--- src/rtl/zbus_strobe_seq.sv ---
// ---------------------------------------------------------------------------
// zbus_strobe_seq
//
// Access sequencer between the Z80 bus decode and the W5300/SL811 chip bus.
// The raw asynchronous Z80 IORQ/RD/WR strobes are brought into the fclk
// domain through a 3-flop chain with a two-sample agreement filter. From the
// filtered levels a small FSM produces fixed-width chip read/write strobes,
// drives the chip data bus during writes, captures chip read data for the
// Z80, and inserts a recovery gap before the next access is accepted.
//
// Parameters:
//   RD_CYCLES     brd_n low width in fclk cycles (1..15)
//   WR_CYCLES     bwr_n low width in fclk cycles (1..15)
//   RECOV_CYCLES  recovery count loaded after each access (0..15)
//
// Ports:
//   fclk        in   filter / system clock (sole clock)
//   rst         in   synchronous active-high reset
//   ziorq_n     in   raw Z80 IORQ, asynchronous
//   zrd_n       in   raw Z80 RD, asynchronous
//   zwr_n       in   raw Z80 WR, asynchronous
//   sel         in   address decoder hit, stable while IORQ is low
//   zd_in[7:0]  in   Z80 data bus, stable while WR is low
//   bd_in[7:0]  in   chip data bus input
//   brd_n       out  chip read strobe (registered)
//   bwr_n       out  chip write strobe (registered)
//   bd_oe       out  drive chip data bus with bd_out (registered)
//   bd_out[7:0] out  write data latched at access start
//   rd_data[7:0]out  last byte captured from the chip
//   acc_active  out  high from access start to end of recovery
// ---------------------------------------------------------------------------
module zbus_strobe_seq #(
    parameter int RD_CYCLES    = 4,
    parameter int WR_CYCLES    = 3,
    parameter int RECOV_CYCLES = 2
) (
    input  logic       fclk,
    input  logic       rst,
    input  logic       ziorq_n,
    input  logic       zrd_n,
    input  logic       zwr_n,
    input  logic       sel,
    input  logic [7:0] zd_in,
    input  logic [7:0] bd_in,
    output logic       brd_n,
    output logic       bwr_n,
    output logic       bd_oe,
    output logic [7:0] bd_out,
    output logic [7:0] rd_data,
    output logic       acc_active
);

    typedef enum logic [2:0] {
        IDLE,
        RD_STB,
        WR_SETUP,
        WR_STB,
        WR_HOLD,
        WAIT_END,
        RECOV
    } state_e;

    localparam logic [3:0] RD_LOAD    = 4'(RD_CYCLES - 1);
    localparam logic [3:0] WR_LOAD    = 4'(WR_CYCLES - 1);
    localparam logic [3:0] RECOV_LOAD = 4'(RECOV_CYCLES);

    // Strobe vector bit order: [0] iorq, [1] rd, [2] wr. All active low.
    logic [2:0] raw_n;
    logic [2:0] s1_q, s2_q, s3_q;
    logic [2:0] filt_q, filt_d;
    logic       rd_act, wr_act;

    state_e     state_q, state_d;
    logic [3:0] cnt_q, cnt_d;
    logic       cap_rd, latch_wr;

    logic       brd_n_q, brd_n_d;
    logic       bwr_n_q, bwr_n_d;
    logic       bd_oe_q, bd_oe_d;
    logic       acc_q, acc_d;
    logic [7:0] bd_out_q, bd_out_d;
    logic [7:0] rd_data_q, rd_data_d;

    assign raw_n = {zwr_n, zrd_n, ziorq_n};

    // Agreement filter: follow s2/s3 when they match, otherwise hold. Taken
    // combinationally from s2/s3 so the FSM reacts on the edge after s3
    // settles, giving the 4-edge start latency.
    assign filt_d = (s2_q & s3_q) | (filt_q & (s2_q | s3_q));
    assign rd_act = ~filt_d[0] & ~filt_d[1];
    assign wr_act = ~filt_d[0] & ~filt_d[2];

    // -----------------------------------------------------------------------
    // State and datapath registers
    // -----------------------------------------------------------------------
    // NOTE: sequential state uses non-blocking assignments so every flop
    // samples the pre-edge value of its sources, independent of statement order.
    always_ff @(posedge fclk) begin
        if (rst) begin
            // Synchroniser and filter preset to the inactive level, so a strobe
            // already low at reset release is seen as a fresh edge 3 cycles later.
            s1_q      <= 3'b111;
            s2_q      <= 3'b111;
            s3_q      <= 3'b111;
            filt_q    <= 3'b111;
            state_q   <= IDLE;
            cnt_q     <= 4'd0;
            brd_n_q   <= 1'b1;
            bwr_n_q   <= 1'b1;
            bd_oe_q   <= 1'b0;
            acc_q     <= 1'b0;
            bd_out_q  <= 8'h00;
            rd_data_q <= 8'h00;
        end else begin
            s1_q      <= raw_n;
            s2_q      <= s1_q;
            s3_q      <= s2_q;
            filt_q    <= filt_d;
            state_q   <= state_d;
            cnt_q     <= cnt_d;
            brd_n_q   <= brd_n_d;
            bwr_n_q   <= bwr_n_d;
            bd_oe_q   <= bd_oe_d;
            acc_q     <= acc_d;
            bd_out_q  <= bd_out_d;
            rd_data_q <= rd_data_d;
        end
    end

    // -----------------------------------------------------------------------
    // Next-state logic
    // -----------------------------------------------------------------------
    // NOTE: every signal driven here gets a default first, so no path leaves
    // it unassigned and no latch is inferred.
    always_comb begin
        state_d  = state_q;
        cnt_d    = cnt_q;
        cap_rd   = 1'b0;
        latch_wr = 1'b0;

        case (state_q)
            IDLE: begin
                if (rd_act && wr_act && sel) begin
                    // Simultaneous RD and WR is a bus fault: no chip cycle.
                    state_d = IDLE;
                end else if (rd_act && sel) begin
                    state_d = RD_STB;
                    cnt_d   = RD_LOAD;
                end else if (wr_act && sel) begin
                    state_d  = WR_SETUP;
                    latch_wr = 1'b1;
                end else if (rd_act || wr_act) begin
                    // Not our address: track the strobe so acc_active covers it.
                    state_d = WAIT_END;
                end
            end

            RD_STB: begin
                if (cnt_q == 4'd0) begin
                    cap_rd  = 1'b1;
                    state_d = WAIT_END;
                end else begin
                    cnt_d = cnt_q - 4'd1;
                end
            end

            WR_SETUP: begin
                state_d = WR_STB;
                cnt_d   = WR_LOAD;
            end

            WR_STB: begin
                if (cnt_q == 4'd0) begin
                    state_d = WR_HOLD;
                end else begin
                    cnt_d = cnt_q - 4'd1;
                end
            end

            WR_HOLD: begin
                state_d = WAIT_END;
            end

            WAIT_END: begin
                if (!rd_act && !wr_act) begin
                    if (RECOV_CYCLES == 0) begin
                        state_d = IDLE;
                    end else begin
                        state_d = RECOV;
                        cnt_d   = RECOV_LOAD;
                    end
                end
            end

            RECOV: begin
                if (cnt_q == 4'd0) begin
                    state_d = IDLE;
                end else begin
                    cnt_d = cnt_q - 4'd1;
                end
            end

            default: begin
                state_d = IDLE;
            end
        endcase
    end

    // -----------------------------------------------------------------------
    // Output logic: decoded from the next state and registered above, so the
    // pins change on the same edge as the state and have no input-to-output
    // combinational path.
    // -----------------------------------------------------------------------
    always_comb begin
        brd_n_d = 1'b1;
        bwr_n_d = 1'b1;
        bd_oe_d = 1'b0;
        acc_d   = (state_d != IDLE);

        case (state_d)
            RD_STB:   brd_n_d = 1'b0;
            WR_SETUP: bd_oe_d = 1'b1;
            WR_STB: begin
                bd_oe_d = 1'b1;
                bwr_n_d = 1'b0;
            end
            WR_HOLD:  bd_oe_d = 1'b1;
            default: begin
                brd_n_d = 1'b1;
                bwr_n_d = 1'b1;
                bd_oe_d = 1'b0;
            end
        endcase

        bd_out_d  = latch_wr ? zd_in : bd_out_q;
        rd_data_d = cap_rd   ? bd_in : rd_data_q;
    end

    assign brd_n      = brd_n_q;
    assign bwr_n      = bwr_n_q;
    assign bd_oe      = bd_oe_q;
    assign acc_active = acc_q;
    assign bd_out     = bd_out_q;
    assign rd_data    = rd_data_q;

endmodule

--- config.mk ---
export PLATFORM = asap7
export DESIGN_NAME = zbus_strobe_seq
export DESIGN_NICKNAME = d
export VERILOG_FILES = /design/src/rtl/zbus_strobe_seq.sv
export SDC_FILE = /design/constraint.sdc
export NUM_CORES = 1
export LEC_CHECK = 0
export BUFFER_PORTS_ARGS = -buffer_cell BUFx3_ASAP7_75t_R
export CORE_UTILIZATION = 48
export CORNER = WC
export CTS_CLUSTER_DIAMETER = 15
export DETAILED_ROUTE_END_ITERATION = 12
export GPL_TIMING_DRIVEN = 1
export MAX_ROUTING_LAYER = M5
export PLACE_DENSITY_LB_ADDON = 0.15
export SKIP_LAST_GASP = 1
export SYNTH_ARGS = -nofsm -noshare
export SYNTH_HDL_FRONTEND = slang
export SYNTH_SLANG_ARGS = --single-unit
--- constraint.sdc ---
# times in ps, capacitances in fF
create_clock -name fclk -period 395 [get_ports fclk]
set_input_delay 39.5 -clock fclk [delete_from_list [all_inputs] [get_ports fclk]]
set_output_delay 39.5 -clock fclk [all_outputs]
set_load 3 [all_outputs]
==> summary.txt, run 1 <==
Placed design
  • I/O Buffers: 41
  • Post-place setup slack: 13.8 ps
  • Routability cong.: 0.565
  • DP Wirelength: 324 microns

Clock network
  • Clock transition at the registers of the reported paths: 55 ps
  • Clk sinks: 39
  • Clock Root Buffer: BUFx2
  • H-Tree Depth: 2
  • Worst-Skew Late Latency: 79 ps
  • TritonCTS clock tree: built
  • Post-CTS Resized: 0
  • CTS Buffer Depth: 2
  • Number of buffers created by CTS: 5

Setup path
  • Worst setup EP type: flop
  • Crit-path max FO: 5
  • Critical path startpoint category: flop
  • Critical path arrival: 463 ps
  • WS Path Type: flop to flop
  • Crit path launch: state_q[0]
  • FF-to-FF setup slack: 9 ps
  • R2R Path Start: state_q[0]
  • CP required: 472 ps

STA
  • RSZ-0062 raised after global routing: no
  • Tmin final: 386 ps
  • Final WS setup: 9.49 ps
  • Setup TNS: 0 ps
  • Worst-Margin Slew: 97.7 ps
  • Final slew viol count: 0
  • Period utilization: 0.976
  • Worst slew margin: 0.695
  • Achievable Freq: 2590 MHz
  • Endpoints failing setup: 0
  • Final hold violation count: 0
  • Final Hold Slack: 3.75 ps
  • Setup Skew: 7.94 ps

Floorplan
  • Die area: 88.2 sq um
  • Die width: 9.39 microns
  • IO Count: 42
  • Die Height: 9.39 microns
  • Core region area: 53.5 sq um
  • Starting density of the core: 0.490
  • Row Count: 27

Logic synthesis
  • Top cell type by total area after synthesis: DFFHQNx1
  • Synth Flop Type: DFFHQNx1
  • Post-synth top cells: DFFHQNx1 (39), NAND2x1 (30), INVx1 (28)
  • Cells after synthesis: 192
  • Syn_nets: 214
  • Sequential area share after synthesis: 0.434
  • Ys Warns: 1
  • Library cells used by synthesis: 30
  • Largest cells by area after synthesis: DFFHQNx1 (43%), NAND2x1 (10%), OA211x2 (8.0%)
  • Top-count cell post-synth: DFFHQNx1
  • Avg Inst Size Synth: 0.137 sq um
  • Synth top area share: 0.434
  • #FFs+latches synth: 39
  • Asr flop ratio synth: 0
  • Cell Area, Synth: 26.2 sq um

Global routing
  • Total congestion overflow: 0
  • Largest net degree at the start of global routing: 22
  • Vias in the first global route: 1750
  • First-pass GRT wire length: 709 microns
  • GRT Total Usage: 0.0795

Detailed routing
  • Total number of vias: 1721
  • Post-DRT Antenna Nets: 0
  • Wl on M2: 152 microns
  • Drt first pass iters: 4
  • # DRC: 0
  • Drt initial violations: 32
  • Post-DR vias/cell: 5.66
  • Routed wl M3: 210 microns
  • Final wirelength: 422 microns
  • Wire length on M4: 36 microns
  • DR top layer: M5
  • DR WL/cell: 1.39 microns

Run status
  • Status: complete, no violations

Power
  • Leakage power: 458 nW
  • Power consumption: 272 uW
  • Power per cell area: 8480 nW/um^2
  • Worst vdd ir: 2490 uV

Cells and area
  • Area growth, synth to finish: 22.5%
  • Ant diodes: 0
  • Final net count: 271
  • Share of post-route cells with drive strength above 1: 0.508

Flow run
  • Max-Cap Viols: 0

Min path
  • Min-delay src: rst
  • Worst hold path class: primary input to flop
what timing repair did:
action,in CTS,in global routing
setup buffers,0,3
hold endpoints to repair,15,6
setup endpoints to repair,0,2
hold buffers,15,6
through the flow:
| stage | cells | cell area [sq um] | util |
|---|---|---|---|
| 2_1_floorplan | 192 | 26.2 | - |
| 3_3_place_gp | 272 | 29.3 | 0.547 |
| 3_5_place_dp | 272 | 29.3 | 0.547 |
| 4_1_cts | 295 | 31.5 | 0.588 |
| 5_1_grt | 304 | 32.1 | 0.600 |
| 6_report | 304 | 32.1 | 0.600 |
power by group:
| group | switching, mW | internal (mW) | total [mW] |
|---|---|---|---|
| registers | 0.00619 | 0.110 | 0.116 |
| clock network | 0.0288 | 0.0401 | 0.0689 |
| logic | 0.0418 | 0.0449 | 0.0871 |
sequential cells by signal, indices dropped and copies added (netlist names):
register	flops
rd_data	8
bd_out	8
filt_q	3
bwr_n	1
cnt_q	4
brd_n	1
s1_q	3
bd_oe	1
state_q	3
s3_q	3
s2_q	3
acc_active	1
critical path, cell delays in order (launching register included):
cell and delay (ps):
DFFHQNx1 110, INVx1 41, AO21x1 54, OA211x2 74, AO221x1 49, OA211x2 54
metal layers:
layer / vias to the layer above / GRT usage
M1: 728 / -
M2: 875 / 0.121
M3: 90 / 0.127
M4: 28 / 0.0233
M5: 0 / 0.0248
M6: 0 / -
M7: - / -
kinds of logic after synthesis:
logic type | after synthesis | share of synthesized area
AND/OR/NAND/NOR | 59 | 0.213
buffers and inverters | 54 | 0.161
flip-flops | 39 | 0.434
AO/OA/AOI/OAI | 37 | 0.177
adder cells (fa/ha/maj) | 3 | 0.0150
cell usage in the layout, fill, tap and decap left out, drive strengths merged:
master	instances
MAJ	3
OR2	6
INV	28
OA21	6
NOR2	4
NAND3	2
AND4	3
AOI221	2
OR3	3
OR4	2
NAND2	30
OA31	1
OAI21	2
AND2	6
AND5	1
AO221	4
BUF	84
AOI21	1
AO32	1
AOI211	1
AO21	1
DFFHQN	39
AND3	2
OA211	18
path summary, 6_finish.rpt:
check                           cells after the start       end
worst max-delay path                                5  cnt_q[0]
worst min register to register                      1   s2_q[0]
worst min-delay path                                3  cnt_q[1]
worst max register to register                      5  cnt_q[0]
cell type report:
type | count | area, sq um
Clock buffer | 8 | 1.08
Fill cell | 274 | 21.4
Inverter | 28 | 1.22
Multi-Input combinational cell | 99 | 10.6
Sequential cell | 39 | 11.4
Tap cell | 54 | 1.57
Timing Repair Buffer | 76 | 6.24
Note: power is estimated with default switching activity, not from simulation.
==> run 2: changes to the inputs <==
Settings changed: RECOVER_POWER set to 100.
==> run 2 against run 1 <==
Design area is 1.0% lower. Sequential power barely moved. Flip-flop and latch count stayed put. Critical endpoint unchanged.
==> summary.txt, run 2 (synthesis results as in run 1) <==
Setup path
  • Worst setup EP type: flop (unchanged)
  • Reg2reg path depth: 5 (unchanged)
  • Critical-path cell list: INVx1 > AO21x1 > OA211x2 > AO221x1 > OA211x2 (unchanged)
  • CP max-delay cell: DFFHQNx1 (unchanged)
  • R2R Path Start: state_q[0] (unchanged)
  • Largest stage delay on the critical path: 110 ps (about the same)
  • Critical path startpoint category: flop (unchanged)
  • Cell mode on critical path: OA211x2 (unchanged)
  • Critical path arrival: 461 ps (was 463 ps)
  • Crit-path max FO: 5 (unchanged)
  • FF-to-FF setup slack: 12 ps (was 9 ps)
  • WS Path Type: flop to flop (unchanged)
  • R2R Path End: cnt_q[0] (unchanged)
  • CP required: 472 ps (about the same)

Clock network
  • Worst-Skew Late Latency: 78 ps (was 79 ps)
  • CTS Buffer Depth: 2 (unchanged)
  • TritonCTS clock tree: built (unchanged)
  • Clk sinks: 39 (unchanged)
  • Number of buffers created by CTS: 5 (unchanged)
  • H-Tree Depth: 2 (unchanged)
  • Clock transition at the registers of the reported paths: 55 ps (about the same)
  • Clock Root Buffer: BUFx2 (unchanged)

STA
  • Setup TNS: 0 ps (unchanged)
  • Achievable Freq: 2610 MHz (was 2590 MHz)
  • Final hold violation count: 0 (unchanged)
  • Final slew viol count: 0 (unchanged)
  • Period utilization: 0.970 (was 0.976)
  • Tmin final: 383 ps (was 386 ps)
  • RSZ-0062 raised after global routing: no (unchanged)
  • Worst-Margin Slew: 96.9 ps (was 97.7 ps)
  • Setup Skew: 8.14 ps (was 7.94 ps)
  • Final Hold Slack: 12.3 ps (was 3.75 ps)
  • Worst slew margin: 0.697 (was 0.695)
  • Endpoints failing setup: 0 (unchanged)

Min path
  • Hold endpoint: s1_q[1] (was cnt_q[1])
  • Min-delay src: zrd_n (was rst)
  • Hold Path Depth: 3 (unchanged)
  • Worst hold path class: primary input to flop (unchanged)

Detailed routing
  • Routed wl M3: 210 microns (unchanged)
  • DR WL/cell: 1.38 microns (was 1.39 microns)
  • Total number of vias: 1718 (was 1721)
  • Wire length on M4: 35 microns (was 36 microns)
  • Drt initial violations: 37 (was 32)
  • Drt first pass iters: 4 (unchanged)
  • Wl on M2: 151 microns (was 152 microns)
  • # DRC: 0 (unchanged)
  • Post-DR vias/cell: 5.65 (was 5.66)
  • Post-DRT Antenna Nets: 0 (unchanged)
  • Final wirelength: 421 microns (was 422 microns)

Floorplan
  • Die Height: 9.39 microns (unchanged)
  • Starting density of the core: 0.490 (unchanged)
  • Core region area: 53.5 sq um (unchanged)
  • Die width: 9.39 microns (unchanged)
  • Die area: 88.2 sq um (unchanged)
  • Row Count: 27 (unchanged)
  • IO Count: 42 (unchanged)

Cells and area
  • Fin cells: 304 (unchanged)
  • Fill cells: 283 (was 274)
  • Fin util: 0.594 (was 0.600)
  • Final net count: 271 (unchanged)
  • Sequential cell area: 11.4 sq um (unchanged)
  • Post-route cell area: 31.8 sq um (was 32.1 sq um)
  • Share of post-route cells with drive strength above 1: 0.504 (was 0.508)
  • Area growth, synth to finish: 21.3% (was 22.5%)
  • Commonest non-fill, non-tap cell in the layout: BUFx2 (was BUFx3)
  • Ant diodes: 0 (unchanged)
  • Most frequent cells in the layout: BUFx2 (59), DFFHQNx1 (39), NAND2x1 (30) (was BUFx3 (43), DFFHQNx1 (39), BUFx2 (38))
  • Area of the multi-input gates: 10.6 sq um (about the same)

Global routing
  • Total congestion overflow: 0 (unchanged)
  • First-pass GRT wire length: 709 microns (unchanged)
  • Vias in the first global route: 1750 (unchanged)
  • Largest net degree at the start of global routing: 22 (unchanged)
  • GRT Total Usage: 0.0795 (unchanged)

Power
  • Worst vdd ir: 2480 uV (was 2490 uV)
  • Power per cell area: 8460 nW/um^2 (was 8480 nW/um^2)
  • Leakage power: 436 nW (was 458 nW)

Placed design
  • Cell Area, Placed: 29.3 sq um (unchanged)
  • I/O Buffers: 41 (unchanged)
  • Routability cong.: 0.565 (unchanged)
  • DP Wirelength: 324 microns (unchanged)
  • Inst Count DP: 272 (unchanged)

Flow run
  • Max-Cap Viols: 0 (unchanged)

Run status
  • Status: complete, no violations (unchanged)
run 2: changes by cell type in the layout (fill, tap and decap cells not counted):
cell    previous run  this run
AND4x1             1         2
BUFx2             38        59
BUFx3             43        22
AND4x2             2         1
run 2: stage by stage:
stage          power (mW)  setup WS [ps]
3_3_place_gp        0.202           21.3
6_report            0.269           11.8
5_1_grt             0.278           1.18
2_1_floorplan       0.188           8.80
4_1_cts             0.272           2.51
3_5_place_dp        0.204           13.8
run 2: where the power goes:
group / switching [mW] / leakage (nW) / internal [mW] / total, mW
sequential: 0.00619 / 110 / 0.110 / 0.116
combinational: 0.0415 / 306 / 0.0421 / 0.0839
clock: 0.0287 / 19.8 / 0.0401 / 0.0689
total: 0.0764 / 436 / 0.192 / 0.269
run 2: worst max-delay path by stage:
stage / to / startpoint / slack (ps)
4_1_cts: acc_active / s2_q[2] / 3
2_1_floorplan: rd_data[2] / cnt_q[0] / 9
5_1_grt: acc_active / s3_q[2] / 1
3_3_place_gp: acc_active / s2_q[0] / 21
3_5_place_dp: bd_oe / s2_q[2] / 14
6_report: cnt_q[0] / state_q[0] / 12
run 2: layout make-up:
| class | instances | area share |
|---|---|---|
| Sequential cell | 39 | 0.357 |
| Multi-Input combinational cell | 99 | 0.334 |
| Timing Repair Buffer | 76 | 0.187 |
| Tap cell | 54 | 0.0495 |
| Inverter | 28 | 0.0385 |
| Clock buffer | 8 | 0.0339 |
run 2: metal layers:
layer  share of wire  global-route usage
M2              0.36               0.121
M4             0.083              0.0233
M6                 0                   -
M5             0.055              0.0248
M3              0.50               0.127
M7                 0                   -
run 2: critical path, delay by kind of cell (launching register included):
family,cells,cell delay [ps]
compound gates,4,230
flops,1,110
buf+inv,1,41
run 2: what timing repair did:
item                                    in CTS  in global routing
hold endpoints to repair                    15                  6
gates resized for setup                      0                  0
setup buffers                                0                  3
endpoints found under the setup margin       0                  2
hold buffers                                15                  6
==> run 3: changes to the inputs <==
Settings changed: GPL_TIMING_DRIVEN 1 to 0.
==> run 3 against run 2 <==
Total power is 3.9% lower. Maximum frequency is 2.1% lower. Sequential power hardly changed. Cell count is 3.3% higher. Combinational power is 10% higher. Critical path depth is 1 higher. Critical path type unchanged. Largest power group unchanged.
==> summary.txt, run 3 (synthesis results as in run 1) <==
Detailed routing
  • Final wirelength: 410 microns (was 421 microns)
  • Total number of vias: 1730 (was 1718)
  • Post-DR vias/cell: 5.51 (was 5.65)
  • Drt initial violations: 29 (was 37)
  • # DRC: 0 (unchanged)
  • Post-DRT Antenna Nets: 0 (unchanged)
  • Drt first pass iters: 3 (was 4)
  • DR WL/cell: 1.31 microns (was 1.38 microns)

STA
  • Achievable Freq: 2560 MHz (was 2610 MHz)
  • Setup Skew: 7.47 ps (was 8.14 ps)
  • Final Hold Slack: 14.5 ps (was 12.3 ps)
  • Period utilization: 0.991 (was 0.970)
  • Endpoints failing setup: 0 (unchanged)
  • Final slew viol count: 0 (unchanged)
  • Final hold violation count: 0 (unchanged)
  • Worst-Margin Slew: 80.7 ps (was 96.9 ps)
  • Worst slew margin: 0.748 (was 0.697)
  • Tmin final: 391 ps (was 383 ps)
  • RSZ-0062 raised after global routing: yes (was no)

Clock network
  • Clk sinks: 39 (unchanged)
  • Worst-Skew Late Latency: 77 ps (was 78 ps)
  • Number of buffers created by CTS: 5 (unchanged)
  • Clock Root Buffer: BUFx2 (unchanged)
  • H-Tree Depth: 2 (unchanged)
  • Clock transition at the registers of the reported paths: 52 ps (was 55 ps)
  • CTS Buffer Depth: 2 (unchanged)
  • TritonCTS clock tree: built (unchanged)

Setup path
  • Bufs and invs on worst path: 1 (unchanged)
  • Largest stage delay on the critical path: 97 ps (was 110 ps)
  • Critical path startpoint category: flop (unchanged)
  • WS Path Type: flop to flop (unchanged)
  • CP required: 453 ps (was 472 ps)
  • Critical path arrival: 449 ps (was 461 ps)
  • CP max-delay cell: DFFHQNx1 (unchanged)
  • Crit-path max FO: 4 (was 5)
  • Critical-path cell list: BUFx3 > AND3x2 > AND4x2 > AO221x1 > AND5x1 > OA21x2 (was INVx1 > AO21x1 > OA211x2 > AO221x1 > OA211x2)
  • Worst setup EP type: flop (unchanged)
  • Crit path max-delay family: simple AND/OR/NAND/NOR gates (was compound AO/OA/AOI/OAI gates)

Global routing
  • GRT Total Usage: 0.0779 (was 0.0795)
  • Vias in the first global route: 1663 (was 1750)
  • First-pass GRT wire length: 673 microns (was 709 microns)
  • Total congestion overflow: 0 (unchanged)
  • Largest net degree at the start of global routing: 12 (was 22)

Floorplan
  • Core region area: 53.5 sq um (unchanged)
  • Starting density of the core: 0.490 (unchanged)
  • IO Count: 42 (unchanged)
  • Row Count: 27 (unchanged)
  • Die width: 9.39 microns (unchanged)
  • Die Height: 9.39 microns (unchanged)
  • Die area: 88.2 sq um (unchanged)

Placed design
  • DP Wirelength: 299 microns (was 324 microns)
  • Routability cong.: 0.517 (was 0.565)
  • I/O Buffers: 40 (was 41)

Min path
  • Worst hold path class: primary input to flop (unchanged)

Power
  • Worst vdd ir: 2060 uV (was 2480 uV)
  • Leakage power: 508 nW (was 436 nW)
  • Power per cell area: 7860 nW/um^2 (was 8460 nW/um^2)

Cells and area
  • Final net count: 281 (was 271)
  • Fill cells: 315 (was 283)
  • Commonest non-fill, non-tap cell in the layout: BUFx2 (unchanged)
  • Ant diodes: 0 (unchanged)
  • Share of post-route cells with drive strength above 1: 0.527 (was 0.504)
  • Area growth, synth to finish: 25.5% (was 21.3%)
  • Most frequent cells in the layout: BUFx2 (57), DFFHQNx1 (39), NAND2x1 (30) (was BUFx2 (59), DFFHQNx1 (39), NAND2x1 (30))
  • Fin util: 0.615 (was 0.594)

Run status
  • Status: complete, no violations (unchanged)

Flow run
  • Max-Cap Viols: 0 (unchanged)
[run 3: layer usage]
metal | part of all wire | GRT usage | vias up | wire (microns)
M7 | 0 | - | - | 0
M6 | 0 | - | 0 | 0
M5 | 0.056 | 0.0316 | 0 | 23
M4 | 0.068 | 0.0252 | 27 | 28
M3 | 0.45 | 0.109 | 69 | 186
M2 | 0.42 | 0.130 | 885 | 171
M1 | - | - | 749 | -
[run 3: layout make-up]
cell class	count	area, sq um	share of cell area
tap	54	1.57	0.0479
multi-input combinational	99	10.5	0.320
buffer	25	2.71	0.0824
timing repair buffer	61	4.78	0.145
inverter	28	1.22	0.0372
clock buffer	8	0.714	0.0217
sequential	39	11.4	0.346
[run 3: what timing repair did]
item                                   CTS  global route
endpoints found under the hold margin    5             0
setup endpoints to repair               11             5
gates cloned                             0             1
setup buffers                            9             7
gates resized for setup                  0             4
pin swaps                                2             7
hold buffers                             4             0
[run 3: worst paths after layout]
path	from	endpoint	slack, ps	cells after the start
worst max-delay path	state_q[0]	bd_oe	4	6
worst min-delay path	rst	cnt_q[3]	15	3
worst max register to register	state_q[0]	bd_oe	4	6
worst min register to register	s1_q[0]	s2_q[0]	62	1
[run 3: per-stage QoR]
| step | cell area [sq um] | power (mW) | cells | setup WS [ps] | setup TNS, ps |
|---|---|---|---|---|---|
| after floorplan | 26.2 | 0.188 | 192 | 8.80 | 0 |
| after detailed placement | 31.3 | 0.207 | 286 | -10.6 | -45.1 |
| after global routing | 32.9 | 0.267 | 314 | -1.64 | -1.64 |
| final | 32.9 | 0.259 | 314 | 3.71 | 0 |
| after CTS | 33.0 | 0.258 | 307 | 0.751 | 0 |
| after global placement | 31.3 | 0.207 | 286 | -12.0 | -43.4 |
[run 3: power by group]
part | internal, mW | switching [mW] | leakage [nW]
logic | 0.0497 | 0.0426 | 387
clock network | 0.0222 | 0.0275 | 10.8
registers | 0.110 | 0.00600 | 110
total | 0.182 | 0.0761 | 508
[run 3: worst register-to-register path: cells and delay by family (launching register included)]
family | cells | stage delay, ps
AO/OA/AOI/OAI | 2 | 69
buffers and inverters | 1 | 38
flip-flops | 1 | 97
AND/OR/NAND/NOR | 3 | 169
